## config.mk

```make
export PLATFORM = ihp-sg13g2
export DESIGN_NAME = uart_rx_cfg
export DESIGN_NICKNAME = d
export VERILOG_FILES = /design/src/rtl/uart_rx_cfg_pkg.sv /design/src/rtl/uart_bit_timer.sv /design/src/rtl/uart_rx_cfg.sv
export SDC_FILE = /design/constraint.sdc
export NUM_CORES = 1
export LEC_CHECK = 0
export BUFFER_PORTS_ARGS = -buffer_cell sg13g2_buf_1
export CORE_MARGIN = 25
export CORE_UTILIZATION = 50
export CTS_CLUSTER_DIAMETER = 50
export DETAILED_ROUTE_END_ITERATION = 10
export PLACE_DENSITY_LB_ADDON = 0.05
export SLEW_MARGIN = 20
export SYNTH_ARGS = -nofsm -noshare
export SYNTH_HDL_FRONTEND = slang
export SYNTH_HIERARCHICAL = 1
export SYNTH_SLANG_ARGS = --single-unit
```

## constraint.sdc

```tcl
create_clock -name clk -period 3.75 [get_ports clk]
set_clock_uncertainty 0.05 [all_clocks]
set_input_delay 0 -clock clk [delete_from_list [all_inputs] [get_ports clk]]
set_output_delay 0 -clock clk [all_outputs]
set_load 0.02 [all_outputs]
```

## src/rtl/uart_rx_cfg_pkg.sv

```systemverilog
// Shared definitions for the configurable UART receiver: FSM states,
// parity mode codes and the 3-sample majority voter.
package uart_rx_cfg_pkg;

  typedef enum logic [2:0] {
    ST_IDLE   = 3'd0,
    ST_START  = 3'd1,
    ST_DATA   = 3'd2,
    ST_PARITY = 3'd3,
    ST_STOP1  = 3'd4,
    ST_STOP2  = 3'd5
  } rx_state_e;

  localparam int unsigned PARITY_NONE = 0;
  localparam int unsigned PARITY_ODD  = 1;
  localparam int unsigned PARITY_EVEN = 2;

  function automatic logic vote3(input logic [2:0] s);
    return (s[0] & s[1]) | (s[0] & s[2]) | (s[1] & s[2]);
  endfunction

endpackage

```

## src/rtl/uart_bit_timer.sv

```systemverilog
// Per-bit divider: counts 0..DIV-1 and wraps, with strobes at the three
// mid-bit sample points H-1, H, H+1 (H = DIV/2) and at the last count.
module uart_bit_timer #(
  parameter int unsigned DIV = 286
) (
  input  logic clk,
  input  logic rst_n,
  input  logic restart,
  output logic smp_lo_c,
  output logic smp_mid_c,
  output logic smp_hi_c,
  output logic wrap_c
);

  localparam int unsigned CW = $clog2(DIV);
  localparam int unsigned H  = DIV / 2;

  logic [CW-1:0] cnt_q, cnt_d;

  assign wrap_c    = (cnt_q == CW'(DIV - 1));
  assign smp_lo_c  = (cnt_q == CW'(H - 1));
  assign smp_mid_c = (cnt_q == CW'(H));
  assign smp_hi_c  = (cnt_q == CW'(H + 1));

  always_comb begin
    cnt_d = cnt_q + CW'(1);
    if (restart || wrap_c) begin
      cnt_d = '0;
    end
  end

  always_ff @(posedge clk or negedge rst_n) begin
    if (!rst_n) begin
      cnt_q <= '0;
    end else begin
      cnt_q <= cnt_d;
    end
  end

endmodule

```

## src/rtl/uart_rx_cfg.sv

```systemverilog
// Configurable UART receiver: synchroniser, 3-sample voter, frame FSM,
// error detection and a one-entry valid/ready holding register.
module uart_rx_cfg
  import uart_rx_cfg_pkg::*;
#(
  parameter int unsigned CLK_HZ      = 33000000,
  parameter int unsigned BAUD        = 115200,
  parameter int unsigned DATA_BITS   = 8,
  parameter int unsigned PARITY      = 0,
  parameter int unsigned STOP_BITS   = 1,
  parameter int unsigned SYNC_STAGES = 2
) (
  input  logic                 clk,
  input  logic                 rst_n,
  input  logic                 rx,
  output logic [DATA_BITS-1:0] data,
  output logic                 data_valid,
  input  logic                 data_ready,
  output logic                 parity_err,
  output logic                 frame_err,
  output logic                 overrun,
  output logic                 break_det
);

  localparam int unsigned DIV = CLK_HZ / BAUD;
  localparam int unsigned BCW = $clog2(DATA_BITS + 1);

  logic [SYNC_STAGES-1:0] sync_q, sync_d;
  logic                   rs_prev_q, rs_prev_d;
  rx_state_e              state_q, state_d;
  logic [BCW-1:0]         bit_cnt_q, bit_cnt_d;
  logic [DATA_BITS-1:0]   shreg_q, shreg_d;
  logic                   s_lo_q, s_lo_d;
  logic                   s_mid_q, s_mid_d;
  logic                   par_bit_q, par_bit_d;
  logic                   stop1_q, stop1_d;
  logic [DATA_BITS-1:0]   data_q, data_d;
  logic                   valid_q, valid_d;
  logic                   pe_q, pe_d;
  logic                   fe_q, fe_d;
  logic                   ov_q, ov_d;
  logic                   bk_q, bk_d;

  logic rs_c;
  logic vote_c;
  logic restart_c;
  logic done_c;
  logic stop_ok_c;
  logic stop_any_high_c;
  logic smp_lo_c, smp_mid_c, smp_hi_c, wrap_c;

  uart_bit_timer #(
    .DIV(DIV)
  ) u_timer (
    .clk      (clk),
    .rst_n    (rst_n),
    .restart  (restart_c),
    .smp_lo_c (smp_lo_c),
    .smp_mid_c(smp_mid_c),
    .smp_hi_c (smp_hi_c),
    .wrap_c   (wrap_c)
  );

  assign rs_c   = sync_q[SYNC_STAGES-1];
  assign vote_c = vote3({s_lo_q, s_mid_q, rs_c});

  assign data       = data_q;
  assign data_valid = valid_q;
  assign parity_err = pe_q;
  assign frame_err  = fe_q;
  assign overrun    = ov_q;
  assign break_det  = bk_q;

  // Frame FSM, sampling and shift register
  always_comb begin
    sync_d    = {sync_q[SYNC_STAGES-2:0], rx};
    rs_prev_d = rs_c;
    state_d   = state_q;
    bit_cnt_d = bit_cnt_q;
    shreg_d   = shreg_q;
    s_lo_d    = s_lo_q;
    s_mid_d   = s_mid_q;
    par_bit_d = par_bit_q;
    stop1_d   = stop1_q;
    restart_c = 1'b0;
    done_c    = 1'b0;

    if (smp_lo_c)  s_lo_d  = rs_c;
    if (smp_mid_c) s_mid_d = rs_c;

    case (state_q)
      ST_IDLE: begin
        // A break leaves rs low here, so no new frame until the line recovers
        if (rs_prev_q && !rs_c) begin
          state_d   = ST_START;
          restart_c = 1'b1;
        end
      end
      ST_START: begin
        if (smp_hi_c && vote_c) begin
          state_d = ST_IDLE;
        end else if (wrap_c) begin
          state_d   = ST_DATA;
          bit_cnt_d = '0;
        end
      end
      ST_DATA: begin
        if (smp_hi_c) begin
          shreg_d   = {vote_c, shreg_q[DATA_BITS-1:1]};
          bit_cnt_d = bit_cnt_q + BCW'(1);
        end
        if (wrap_c && (bit_cnt_q == BCW'(DATA_BITS))) begin
          state_d = (PARITY != PARITY_NONE) ? ST_PARITY : ST_STOP1;
        end
      end
      ST_PARITY: begin
        if (smp_hi_c) par_bit_d = vote_c;
        if (wrap_c)   state_d   = ST_STOP1;
      end
      ST_STOP1: begin
        // Single stop bit ends the frame at mid-bit to allow early resync
        if (smp_hi_c) begin
          stop1_d = vote_c;
          if (STOP_BITS == 1) begin
            done_c  = 1'b1;
            state_d = ST_IDLE;
          end
        end
        if (wrap_c) state_d = ST_STOP2;
      end
      ST_STOP2: begin
        if (smp_hi_c) begin
          done_c  = 1'b1;
          state_d = ST_IDLE;
        end
      end
      default: state_d = ST_IDLE;
    endcase
  end

  // Completion: holding register, overrun and error pulses
  always_comb begin
    data_d  = data_q;
    valid_d = valid_q;
    pe_d    = 1'b0;
    fe_d    = 1'b0;
    ov_d    = 1'b0;
    bk_d    = 1'b0;

    if (state_q == ST_STOP2) begin
      stop_ok_c       = stop1_q & vote_c;
      stop_any_high_c = stop1_q | vote_c;
    end else begin
      stop_ok_c       = vote_c;
      stop_any_high_c = vote_c;
    end

    if (valid_q && data_ready) valid_d = 1'b0;

    if (done_c) begin
      if (!valid_q || data_ready) begin
        data_d  = shreg_q;
        valid_d = 1'b1;
      end else begin
        ov_d = 1'b1;
      end
      pe_d = (PARITY != PARITY_NONE) &&
             ((^shreg_q ^ par_bit_q) != (PARITY == PARITY_ODD));
      fe_d = !stop_ok_c;
      bk_d = (shreg_q == '0) &&
             ((PARITY == PARITY_NONE) || !par_bit_q) &&
             !stop_any_high_c;
    end
  end

  always_ff @(posedge clk or negedge rst_n) begin
    if (!rst_n) begin
      sync_q    <= '1;
      rs_prev_q <= 1'b1;
      state_q   <= ST_IDLE;
      bit_cnt_q <= '0;
      shreg_q   <= '0;
      s_lo_q    <= 1'b1;
      s_mid_q   <= 1'b1;
      par_bit_q <= 1'b0;
      stop1_q   <= 1'b0;
      data_q    <= '0;
      valid_q   <= 1'b0;
      pe_q      <= 1'b0;
      fe_q      <= 1'b0;
      ov_q      <= 1'b0;
      bk_q      <= 1'b0;
    end else begin
      sync_q    <= sync_d;
      rs_prev_q <= rs_prev_d;
      state_q   <= state_d;
      bit_cnt_q <= bit_cnt_d;
      shreg_q   <= shreg_d;
      s_lo_q    <= s_lo_d;
      s_mid_q   <= s_mid_d;
      par_bit_q <= par_bit_d;
      stop1_q   <= stop1_d;
      data_q    <= data_d;
      valid_q   <= valid_d;
      pe_q      <= pe_d;
      fe_q      <= fe_d;
      ov_q      <= ov_d;
      bk_q      <= bk_d;
    end
  end

endmodule

```

==> summary.txt <==
Synth
  • Register area share after synthesis: a little under three fifths
  • Synth Cell Area: about 3600 um2
  • Mapped Cells: 178
  • Mux cell area share after synthesis: 9.59%
  • Compound-Gate Fraction of Synth Area: 7.36%
  • Simple-gate portion of the synthesized area: 19.2%
  • XOR/XNOR Fraction of Synth Area: 1.61%
  • Top_reg_cell synth: dfrbpq_1
  • Count of different cell masters after synthesis: 34
  • Syn Nets: around 180
  • Yosys warns: 4
  • Synth Area per Inst: about 20 um2
  • Largest family of logic cells by synthesized area: simple AND/OR/NAND/NOR gates
  • Synthesis-stage register bit count: 42

Setup path
  • Max stage delay on crit path: 0.22 ns
  • Worst Path Required: 3.81 ns
  • CP Launch Type: flip-flop
  • Data arrival time of the critical path: between 1.5 and 2 ns
  • Worst path bufs/invs: 2
  • Critical path, cell by cell: or2_1 > or3_1 > nor4_1 > buf_1 > and3_1 > buf_1 > mux2_1
  • Crit Path Max Fanout: 8
  • Crit end category: flip-flop
  • Crit-path leading delay family: simple AND/OR/NAND/NOR gates
  • Critical-path top delay cell: dfrbpq_1
  • WS Path Type: reg2reg
  • Crit path top cell by count: buf_1

Layout
  • Register area: 2060 um2
  • Multi-input logic area: about 1400 um2
  • Most common library cell in the layout ignoring fill and taps: dfrbpq_1
  • Share of layout cells above drive strength 1: 6.91%
  • Final Cell Area: 3900 um2
  • Inserted Diodes: 0
  • Commonest non-fill, non-tap cells in the layout: dfrbpq_1, buf_1, mux2_1
  • Fillcell total: 372
  • Layout Area Growth over Synthesis: 8.48%
  • Net count, final: 217

Min path
  • Worst hold-check path type: reg2reg

Clock tree
  • CTS resizes: 0
  • Post-CTS Setup Bufs: 0
  • Hold buffer count at CTS: 3
  • CTS clock-pin slew for the worst setup and hold paths: 0.04 ns
  • Skew-Pair Late Insertion Delay: 0.23 ns
  • Clock tree sinks: 42
  • Clock tree buffer depth: 2
  • H-tree depth: 3
  • CTS tree: done
  • CTS Root Cell: buf_4
  • Cts bufs inserted: 9

Floorplan
  • Starting Density: 51.5%
  • DIE HEIGHT: 135 um
  • Total core area: between 6000 and 7000 um2
  • Num ports: 17
  • Tapcell count: 0
  • Die W: 135 um
  • Rows: 22
  • Die footprint: 18,200 um2

Detailed routing
  • Via Count: roughly 1,400
  • Post-DRT Antenna Nets: 0
  • Iteration-0 DRC Markers: 64
  • Drt drc: 0
  • Wirelength, routed: 5210 um
  • WL/cell: around 24 um
  • DRT Pass-1 Iters: 4
  • Via-per-instance ratio: ~6.5

Place
  • Post-DP HPWL: 3890 um
  • Gpl congestion: 0.500
  • Buffers on Ports: 15
  • Area after DPL: between 3000 and 4000 um2

STA
  • TNS Setup: 0 ns
  • Final Hold Viols: 0
  • Slew Viols, Final: 0
  • RSZ-0062 raised after global routing: no
  • Max Fclk: 0.592 GHz
  • Final setup viols: 0
  • Fin crit share: 45.0%
  • Max-fanout violation count: 0
  • Post-route minimum period: 1.69 ns
  • Worst slew margin: between 80% and 90%
  • Worst Tran Pin Value: 0.309 ns

Global route
  • Congestion Overflow GR: 0
  • Vias in the first global route: 1,441
  • Largest net degree at the start of global routing: 9
  • Global-route wire length before repair: 8630 um
  • Initial antenna violation count: 0
  • All-Layer GR Usage: around 4.3%

Job
  • Max cap viols: 0

Power
  • PD cells: 244 nW/um2
  • Worst vdd ir: ~1.3 mV
  • Leakage: 212 nW

Outcome
  • Status: finished, final reports clean
## synth_stat cells, types with 2 or more instances
master | count | area share, %
inv_1 | 10 | 1.5
nand4_1 | 4 | 1.2
nor3_1 | 14 | 3.5
a22oi_1 | 2 | 0.60
and2_1 | 2 | 0.50
nand2_1 | 9 | 1.8
nor2b_1 | 2 | 0.50
xnor2_1 | 2 | 0.81
nand2b_1 | 4 | 1.0
nand3b_1 | 2 | 0.71
buf_1 | 2 | 0.40
xor2_1 | 2 | 0.81
buf_8 | 3 | 2.0
nor2_1 | 5 | 1.0
a21oi_1 | 8 | 2.0
dfrbpq_1 | 42 | 57
nand3_1 | 4 | 1.0
or3_1 | 5 | 1.8
a221oi_1 | 4 | 1.6
mux2_1 | 19 | 9.6
nor2b_2 | 2 | 0.71
nor4_2 | 2 | 1.2
and3_1 | 3 | 1.1
o21ai_1 | 11 | 2.8
buf_2 | 2 | 0.50
nor4_1 | 5 | 1.5
## worst reg2reg max path, delay by kind of cell, from the launching register on
kind,cells,stage delay (ns)
flops,1,0.22
mux,1,0.20
simple gates,4,0.71
buf+inv,2,0.38
## flip-flops by register name (all words and copies together) (netlist names)
register and count:
u_timer/cnt_q 9, s_mid_q 1, shreg_q 8, data_valid 1, data 8, frame_err 1, overrun 1, rs_prev_q 1
break_det 1, sync_q 2, stop1_q 1, bit_cnt_q 4, state_q 3, s_lo_q 1
## logic make-up (layout without fill, tap and decap cells)
| group | count (synthesis) | in the layout |
|---|---|---|
| other | 1 | 1 |
| AND/OR/NAND/NOR | 68 | 68 |
| multiplexers | 19 | 19 |
| AO/OA/AOI/OAI | 26 | 26 |
| buffers and inverters | 18 | 57 |
| XOR/XNOR | 4 | 4 |
| flip-flops | 42 | 42 |
## cell type report
class,instances,area share [%]
Clock buffer,9,3.35
Clock inverter,6,0.837
Inverter,10,1.40
Multi-Input combinational cell,117,34.8
Sequential cell,42,52.7
Tie cell,1,0.186
Timing Repair Buffer,32,6.65
## final timing paths
| path | startpoint | endpoint | slack, ns | cells past startpoint |
|---|---|---|---|---|
| setup / recovery | u_timer/cnt_q[5] | shreg_q[0] | 2.06 | 7 |
| hold / removal | sync_q[0] | sync_q[1] | 0.15 | 0 |
| setup reg to reg | u_timer/cnt_q[5] | shreg_q[0] | 2.06 | 7 |
| hold reg to reg | sync_q[0] | sync_q[1] | 0.15 | 0 |
| max in group asynchronous | rst_n | data[7] | 2.59 | 5 |
| min in group asynchronous | rst_n | bit_cnt_q[1] | 0.35 | 2 |
## layer usage
metal | wire, um | vias up | global-route usage (%) | part of all wire, %
Metal4 | 122 | 0 | 0 | 2.3
Metal5 | 0 | - | 0 | 0
Metal1 | - | 745 | - | -
Metal2 | 2660 | 632 | 10.6 | 51
Metal3 | 2420 | 29 | 7.03 | 47
## where the power goes
part / switching, mW / internal (mW) / total, mW
sequential: 0.0281 / 0.652 / 0.680
combinational: 0.0456 / 0.0354 / 0.0810
clock: 0.0979 / 0.0928 / 0.191
## through the flow
step	instances	setup WS, ns	total power, mW	util, %	hold slack, ns
after floorplan	178	2.44	0.750	-	0.000838
after global placement	199	2.12	0.761	52.8	0.0562
after detailed placement	199	2.07	0.765	52.8	0.0569
after CTS	217	2.04	0.958	55.8	0.151
after global routing	217	1.90	0.990	55.8	0.155
final	217	2.06	0.952	55.8	0.150
No activity file was read; power rests on OpenSTA's default activity.
